==> src/rtl/iob_reg_tmr_pkg.sv <==
`default_nettype none
// ============================================================================
//  Module      : iob_reg_tmr_pkg
//  Description : Shared types and helpers for the N-modular-redundant
//                scrubbing register: FSM state encoding, per-bit majority
//                vote, population count and parameter legality check.
//  Revision    : 1.0 - initial release
// ============================================================================
package iob_reg_tmr_pkg;

    // Largest supported replica count. Vote columns are zero-padded to this.
    localparam int MAX_REPL = 7;

    typedef enum logic [1:0] {
        RUN   = 2'd0,
        SCRUB = 2'd1,
        FAULT = 2'd2
    } tmr_state_t;

    // Number of set bits in a (zero-padded) replica column.
    function automatic logic [2:0] popcount(input logic [MAX_REPL-1:0] v);
        logic [2:0] c;
        c = 3'd0;
        for (int i = 0; i < MAX_REPL; i++) begin
            c = c + {2'b00, v[i]};
        end
        return c;
    endfunction

    // Majority of one bit position across n replicas.
    function automatic logic maj_vote(input logic [MAX_REPL-1:0] column,
                                      input int n);
        return (int'(popcount(column)) > (n / 2));
    endfunction

    // Odd replica count in 3..MAX_REPL, persistence threshold in 1..15.
    function automatic logic params_ok(input int n, input int th);
        return (n >= 3) && (n <= MAX_REPL) && ((n % 2) == 1) &&
               (th >= 1) && (th <= 15);
    endfunction

endpackage
`default_nettype wire

==> src/rtl/iob_tmr_voter.sv <==
`default_nettype none
// ============================================================================
//  Module      : iob_tmr_voter
//  Description : Purely combinational bitwise majority voter over N replicas.
//                Produces the voted word, a per-replica disagreement mask and
//                the number of replicas that equal the voted word.
//  Ports       : i_repl      - packed array of N_REPL replica words
//                o_data      - bitwise majority
//                o_err_loc   - bit i set when replica i differs from o_data
//                o_match_cnt - count of replicas equal to o_data
//  Revision    : 1.0 - initial release
// ============================================================================
module iob_tmr_voter
    import iob_reg_tmr_pkg::*;
#(
    parameter int DATA_W = 32,
    parameter int N_REPL = 3
) (
    input  logic [N_REPL-1:0][DATA_W-1:0] i_repl,
    output logic [DATA_W-1:0]             o_data,
    output logic [N_REPL-1:0]             o_err_loc,
    output logic [2:0]                    o_match_cnt
);

    logic [MAX_REPL-1:0] w_match_vec;

    always_comb begin
        logic [MAX_REPL-1:0] w_col;
        o_data = '0;
        for (int b = 0; b < DATA_W; b++) begin
            w_col = '0;
            for (int r = 0; r < N_REPL; r++) begin
                w_col[r] = i_repl[r][b];
            end
            o_data[b] = maj_vote(w_col, N_REPL);
        end
    end

    for (genvar r = 0; r < N_REPL; r++) begin : g_cmp
        assign o_err_loc[r] = (i_repl[r] != o_data);
    end

    always_comb begin
        w_match_vec                = '0;
        w_match_vec[N_REPL-1:0]    = ~o_err_loc;
    end

    assign o_match_cnt = popcount(w_match_vec);

endmodule
`default_nettype wire

==> src/rtl/iob_reg_re_tmr_scrub.sv <==
`default_nettype none
// ============================================================================
//  Module      : iob_reg_re_tmr_scrub
//  Description : N-modular-redundant register with enable, bitwise majority
//                voting, active scrubbing of correctable upsets, sticky
//                uncorrectable-error flag, dead-replica detection and a
//                saturating corrected-error counter.
//  Ports       : clk_i, rst_i (sync, active-high), cke_i (global hold),
//                en_i/data_i (write), err_clr_i (clear error state),
//                data_o (voted value), err_loc_o, min_err_o (combinational),
//                maj_err_o, scrub_o, dead_o, corr_cnt_o (registered).
//  Options     : IOB_REG_RE_TMR_ERR_CNT_EN - builds the corrected-error
//                counter and dead-replica logic; otherwise dead_o and
//                corr_cnt_o are tied to zero.
//  Revision    : 1.0 - initial release
// ============================================================================
module iob_reg_re_tmr_scrub
    import iob_reg_tmr_pkg::*;
#(
    parameter int                DATA_W     = 32,
    parameter logic [DATA_W-1:0] RST_VAL    = '0,
    parameter int                N_REPL     = 3,
    parameter int                PERSIST_TH = 4,
    parameter int                CNT_W      = 8
) (
    input  logic              clk_i,
    input  logic              rst_i,
    input  logic              cke_i,
    input  logic              en_i,
    input  logic [DATA_W-1:0] data_i,
    input  logic              err_clr_i,
    output logic [DATA_W-1:0] data_o,
    output logic [N_REPL-1:0] err_loc_o,
    output logic              min_err_o,
    output logic              maj_err_o,
    output logic              scrub_o,
    output logic [N_REPL-1:0] dead_o,
    output logic [CNT_W-1:0]  corr_cnt_o
);

    if (!params_ok(N_REPL, PERSIST_TH)) begin : g_param_check
        $error("iob_reg_re_tmr_scrub: illegal N_REPL or PERSIST_TH");
    end

    logic [N_REPL-1:0][DATA_W-1:0] w_repl;
    logic [DATA_W-1:0]             w_vote;
    logic [N_REPL-1:0]             w_err_loc;
    logic [2:0]                    w_match;
    logic [N_REPL-1:0]             w_dead;
    logic                          w_uncorr;
    logic                          w_live;
    logic                          w_load;
    logic [DATA_W-1:0]             w_load_data;
    tmr_state_t                    r_state;

    iob_tmr_voter #(
        .DATA_W (DATA_W),
        .N_REPL (N_REPL)
    ) u_voter (
        .i_repl      (w_repl),
        .o_data      (w_vote),
        .o_err_loc   (w_err_loc),
        .o_match_cnt (w_match)
    );

    assign w_uncorr = (int'(w_match) < ((N_REPL + 1) / 2));
    // Dead replicas still vote, but no longer request repair or counting.
    assign w_live   = |(w_err_loc & ~w_dead);

    // A write always wins over the scrub write-back and repairs the upset.
    assign w_load      = en_i | (r_state == SCRUB);
    assign w_load_data = en_i ? data_i : w_vote;

    // Each replica reassigns itself when idle so that an externally upset
    // value persists until a write or scrub overwrites it.
    for (genvar i = 0; i < N_REPL; i++) begin : gen_repl
        logic [DATA_W-1:0] q;
        always_ff @(posedge clk_i) begin
            if (rst_i) begin
                q <= RST_VAL;
            end else if (cke_i && w_load) begin
                q <= w_load_data;
            end else begin
                q <= q;
            end
        end
        assign w_repl[i] = q;
    end

    always_ff @(posedge clk_i) begin
        if (rst_i) begin
            r_state <= RUN;
        end else if (cke_i) begin
            // A clear is applied first; any new error is seen next cycle.
            if (err_clr_i) begin
                r_state <= RUN;
            end else begin
                case (r_state)
                    RUN: begin
                        if (w_uncorr) begin
                            r_state <= FAULT;
                        end else if (w_live && !en_i) begin
                            r_state <= SCRUB;
                        end
                    end
                    SCRUB:   r_state <= w_uncorr ? FAULT : RUN;
                    FAULT:   r_state <= FAULT;
                    default: r_state <= RUN;
                endcase
            end
        end
    end

`ifdef IOB_REG_RE_TMR_ERR_CNT_EN
    localparam logic [3:0] c_th = 4'(PERSIST_TH);

    logic [CNT_W-1:0]       r_corr_cnt;
    logic [N_REPL-1:0]      r_dead;
    logic [N_REPL-1:0][3:0] r_mm_cnt;

    always_ff @(posedge clk_i) begin
        if (rst_i) begin
            r_corr_cnt <= '0;
            r_dead     <= '0;
            r_mm_cnt   <= '0;
        end else if (cke_i) begin
            if (err_clr_i) begin
                r_corr_cnt <= '0;
                r_dead     <= '0;
                r_mm_cnt   <= '0;
            end else begin
                if ((r_state == RUN) && w_live && !w_uncorr &&
                    (r_corr_cnt != '1)) begin
                    r_corr_cnt <= r_corr_cnt + 1'b1;
                end
                // Run-length of consecutive mismatches; saturates at c_th.
                for (int i = 0; i < N_REPL; i++) begin
                    if (w_err_loc[i]) begin
                        if (r_mm_cnt[i] != c_th) begin
                            r_mm_cnt[i] <= r_mm_cnt[i] + 4'd1;
                        end
                        if (r_mm_cnt[i] == (c_th - 4'd1)) begin
                            r_dead[i] <= 1'b1;
                        end
                    end else begin
                        r_mm_cnt[i] <= 4'd0;
                    end
                end
            end
        end
    end

    assign w_dead     = r_dead;
    assign corr_cnt_o = r_corr_cnt;
`else
    assign w_dead     = '0;
    assign corr_cnt_o = '0;
`endif

    assign dead_o    = w_dead;
    assign data_o    = w_vote;
    assign err_loc_o = w_err_loc;
    assign min_err_o = |w_err_loc;
    assign maj_err_o = (r_state == FAULT);
    assign scrub_o   = (r_state == SCRUB);

endmodule
`default_nettype wire

==> config.mk <==
export PLATFORM = ihp-sg13g2
export DESIGN_NAME = iob_reg_re_tmr_scrub
export DESIGN_NICKNAME = d
export VERILOG_FILES = /design/src/rtl/iob_reg_tmr_pkg.sv /design/src/rtl/iob_tmr_voter.sv /design/src/rtl/iob_reg_re_tmr_scrub.sv
export SDC_FILE = /design/constraint.sdc
export NUM_CORES = 1
export LEC_CHECK = 0
export ABC_AREA = 1
export BUFFER_PORTS_ARGS = -buffer_cell sg13g2_buf_4
export CORE_MARGIN = 24
export CORE_UTILIZATION = 45
export DETAILED_ROUTE_END_ITERATION = 10
export GPL_TIMING_DRIVEN = 0
export PLACE_DENSITY = 0.74
export SLEW_MARGIN = 20
export SYNTH_ARGS = -nofsm -noshare
export SYNTH_HDL_FRONTEND = slang
export SYNTH_SLANG_ARGS = --single-unit
==> constraint.sdc <==
create_clock -name clk_i -period 0.9 [get_ports clk_i]
set_clock_uncertainty 0.2 [all_clocks]
set_input_delay 0.18 -clock clk_i [delete_from_list [all_inputs] [get_ports clk_i]]
set_output_delay 0.18 -clock clk_i [all_outputs]
set_load 0.01 [all_outputs]
# Word level (Yosys, flattened, before mapping)
# Cells that the tools add are included.
# totals
output_inout_bits,49
inputBits,37
reg_bits,34
ram_bits,0
word_cells,118
rom_bits,0
latch_bits,0
memories,0
# op_classes
muxes,6
magnitude_cmp,33
eq_ne,4
reduce_logical,5
bitwise_logic,2
mul,0
n_div,0
add_sub_neg,66
shift,0
# ops
operator,n
adder 3 x 1 -> 3 bit,33
greater-than comparator 3 x 1 -> 1 bit (second input constant),32
adder 1 x 1 -> 2 bit,33
2-to-1 mux 32 bit,1
!= test 32 bit,1
2-to-1 mux 2 bit,4
case mux 2 bit (3 select lines),1
!= test 4 bit (second input constant),1
less-than comparator 3 x 2 -> 1 bit (second input constant),1
NOT 3 bit,1
equality test 2 x 1 -> 1 bit (second input constant),1
equality test 2 bit (second input constant),1
logical AND 1 bit,2
logical NOT 2 bit,1
AND reduction 2 bit,1
logical NOT 1 bit,1
bitwise OR 1 bit,1

# Depth between registers and ports, before layout
# depth
depth_word,11
mapped_depth,6
ltp_nobuf,4

# By module
# A second synthesis with hierarchy kept.
# unflattened
cells_unflattened,794
hier_area_um2,8257.3
# modules_own_cells
module,seq_area_each_um2,cells_each,area_each_um2,instances
iob_tmr_voter,0.0,576,4808.2,1
iob_reg_re_tmr_scrub,1665.6,218,3449.2,1

# Least setup slack after synthesis
# No wires, ideal clock.
# synth_path
path_type,input to register
start,input port cke_i
end,register gen_repl[2].q[0]
required_time_ps,582
path_buffers,2
path_stages,6
arrival_ps,519
setup_time_ps,118
slack_ps,62
cell_sequence,nand2_2 buf_8 buf_16 nand2_2 nand2_2 nor2_2
# synth_between
elab_chain_cells,1
# synth_lines
item,line,rtl
start: declaration,iob_reg_re_tmr_scrub.sv:28,"input logic cke_i,"
logical AND 1 bit,iob_reg_re_tmr_scrub.sv:81,end else if (cke_i && w_load) begin
end signal: assignment,iob_reg_re_tmr_scrub.sv:82,q <= w_load_data;
end signal: assignment,iob_reg_re_tmr_scrub.sv:84,q <= q;
end: declaration,iob_reg_re_tmr_scrub.sv:77,logic [DATA_W-1:0] q;
# Every way passes these cells.
# A chain may end at the register's enable or synchronous reset.

# Worst setup path after layout
# layout_path
start,register r_state[0]
end,output port scrub_o
# layout_between
elab_chain_cells,1
# layout_lines
item,line,rtl
start: declaration,iob_reg_re_tmr_scrub.sv:54,tmr_state_t r_state;
start signal: assignment,iob_reg_re_tmr_scrub.sv:106,SCRUB: r_state <= w_uncorr ? FAULT : RUN;
equality test 2 x 1 -> 1 bit,iob_reg_re_tmr_scrub.sv:165,assign scrub_o = (r_state == SCRUB);
end: declaration,iob_reg_re_tmr_scrub.sv:36,"output logic scrub_o,"
# Every way passes these cells.

==> out/results.tsv <==
stage	metric	value	unit
logic_synthesis	Yosys top cell by area	dfrbpq_1	
clock_tree	Bufs on Longest Clock Path	2	
final_layout	antenna cells	0	
outcome	failing checks	negative setup slack	
clock_tree	CTS Buf Count	9	
final_layout	nets	461	
routing	drt wl/cell	20.7	um
grt	initial antenna violation count	0	
logic_synthesis	Area contributors post-synth	dfrbpq_1 46%, nand2_2 17%, nor2_2 17%	
logic_synthesis	sequential-to-total area share from yosys stat	0.458	
logic_synthesis	most frequent cells after synthesis	57 x nand2_2, 57 x nor2_2, 34 x dfrbpq_1, 34 x inv_1, 15 x buf_1	
floorplan	Die Ht	138	um
routing	Highest Signal Layer	Metal5	
placement	port bufs	70	
worst_setup_path	critical path arrival	0.59	ns
timing	clock period minus worst slack	0.974	ns
clock_tree	Clock Pin Slew Worst Setup and Hold Paths	0.04	ns
floorplan	IO Count	86	
final_layout	Finished Layout Cells	428	
power_and_ir_drop	total power	3.79	mW
worst_setup_path	CP endpoint kind	output pin	
placement	Placed Instances	358	
grt	grt total ovfl	0	
logic_synthesis	Warnings, synthesis	1	
routing	vias	1785	
worst_setup_path	WP data required	0.52	ns
routing	Metal3 routed WL	3230	um
clock_tree	CTS root buffer	buf_4	
floorplan	CORE AREA	7800	um2
timing	setup ws final	-0.0735	ns
floorplan	die area	19000	um2
clock_tree	CTS H-tree depth	3	
logic_synthesis	Synth top area share	0.458	
timing	WHS	0.0453	ns
final_layout	share of cells above drive strength 1	0.584	
clock_tree	TritonCTS Sinks	34	
floorplan	die extent in x	138	um
grt	GRT Util Overall	0.0602	
placement	DP HPWL	6060	um
power_and_ir_drop	Power Dens Cells	589	nW/um2
final_layout	final core utilization	0.826	
logic_synthesis	Synth cell types	15	
timing	RSZ-0062 raised after global routing	true	
logic_synthesis	Post-Syn Area	3640	um2
floorplan	starting density of the core	0.466	
routing	Metal4 WL	131	um
timing	Slew headroom	0.892	
floorplan	Rows	23	
routing	DRC errors left	0	
logic_synthesis	top_reg_cell synth	dfrbpq_1	
logic_synthesis	Cells after Synth	231	
placement	GPL Wtd Cong	0.526	
routing	Post-Route WL	8850	um
timing	Slew Viols, Final	0	
logic_synthesis	#FFs+latches synth	34	
timing	Worst Max-Slew Pin Slew	0.270	ns
routing	average vias per placed instance	4.17	
routing	initial DRC count	77	
run	Max-cap violations	0	
power_and_ir_drop	Leak	166	nW
grt	number of global-route vias before repair	1847	
clock_tree	worst skew pair latency	0.22	ns
placement	post-placement cell area	5070	um2
routing	Metal2 wire length	5480	um
timing	Final Cycle Share	1.08	
final_layout	area grow syn2layout	77.2	%
final_layout	Design Area, Final	6440	um2
routing	DRT Pass-1 Iters	4	
worst_setup_path	Startpoint Class	flop	
floorplan	# Taps	0	
timing	final hold vios	0	
clock_tree	TritonCTS clock tree	built	
logic_synthesis	Avg Inst Size Synth	15.7	um2
outcome	status	finished, violations left	
worst_setup_path	CP max FO	3	
power_and_ir_drop	Max VDD drop	0.0110	V
worst_setup_path	Setup Crit Path Kind	reg -> out	
grt	first-pass GRT wire length	12400	um
timing	f_max	1030	MHz
timing	pins over their fanout limit	0	
final_layout	FILL cells	289	
timing	setup violators final	5	
hold_path	HP Class	in -> reg	
grt	pin count of the biggest net entering global routing	9	
routing	post-route ant nets	0	
-- stage by stage --
| step | setup TNS [ns] | setup slack, ns |
|---|---|---|
| finish | -0.149 | -0.0735 |
| global route | -0.666 | -0.144 |
| CTS | -0.172 | -0.0863 |
| detailed placement | -19.93 | -0.676 |
| global placement | -1.44 | -0.0532 |
| floorplan | 0 | 0.0623 |
-- final cells by class --
| cell class | instances | area (um2) | share of cell area |
|---|---|---|---|
| clock inverters | 6 | 32.7 | 0.00507 |
| repair buffers | 135 | 2220 | 0.345 |
| clock buffers | 9 | 131 | 0.0203 |
| inverters | 35 | 196 | 0.0304 |
| plain buffers | 25 | 367 | 0.0569 |
| tie cells | 49 | 356 | 0.0552 |
| flip-flops and latches | 34 | 1730 | 0.268 |
| multi-input cells | 135 | 1410 | 0.219 |
-- power by group --
| group | internal, mW | total [mW] | switching [mW] |
|---|---|---|---|
| combinational | 0.500 | 0.807 | 0.307 |
| clock | 0.386 | 0.764 | 0.378 |
| sequential | 2.18 | 2.22 | 0.0452 |
-- worst max-delay path, cell delays in order (launching register included) --
cell	delay, ns
dfrbpq_2	0.20
inv_2	0.04
nor2_2	0.04
buf_4	0.09
-- repair_timing --
action                                 4_1_cts  5_1_grt
setup buffers                               10        9
pin swaps                                    0        1
endpoints found under the hold margin       34        0
setup endpoints to repair                   46       36
hold buffers                                36        0
resized for setup                           35       56
cloned                                       0        0
-- sequential cells by signal, summed over array words and instances (netlist names) --
name / flops
gen_repl.q: 32
r_state: 2
-- cells in the final DEF, fill, tap and decap left out --
| cell | n |
|---|---|
| nor3_2 | 1 |
| nor2_1 | 8 |
| dfrbpq_2 | 34 |
| inv_2 | 3 |
| inv_1 | 38 |
| buf_2 | 3 |
| nand2_1 | 8 |
| tiehi | 34 |
| nor2_2 | 59 |
| nor2b_1 | 1 |
| buf_1 | 37 |
| tielo | 15 |
| dlygate4sd3_1 | 36 |
| buf_16 | 4 |
| buf_8 | 40 |
| buf_4 | 49 |
| nand2_2 | 57 |
| nor3_1 | 1 |
-- worst paths after layout --
path	from	end	slack, ns	cells after the start
max	r_state[0]	scrub_o	-0.07	3
max reg2reg	gen_repl[2].q[26]	gen_repl[2].q[26]	0.09	6
min	rst_i	gen_repl[2].q[15]	0.05	5
min reg2reg	r_state[0]	r_state[0]	0.10	2
-- metal layers --
metal	up-vias	track usage
Metal1	1013	-
Metal2	749	0.167
Metal3	21	0.0842
Metal4	2	0
Metal5	-	0
-- kinds of logic (layout without fill, tap and decap cells) --
logic type,after synthesis,after routing,synth area share
other cells,2,49,0.00399
simple gates,135,135,0.385
buf+inv,60,210,0.154
flops,34,34,0.458
Note: power is estimated with default switching activity, not from simulation.
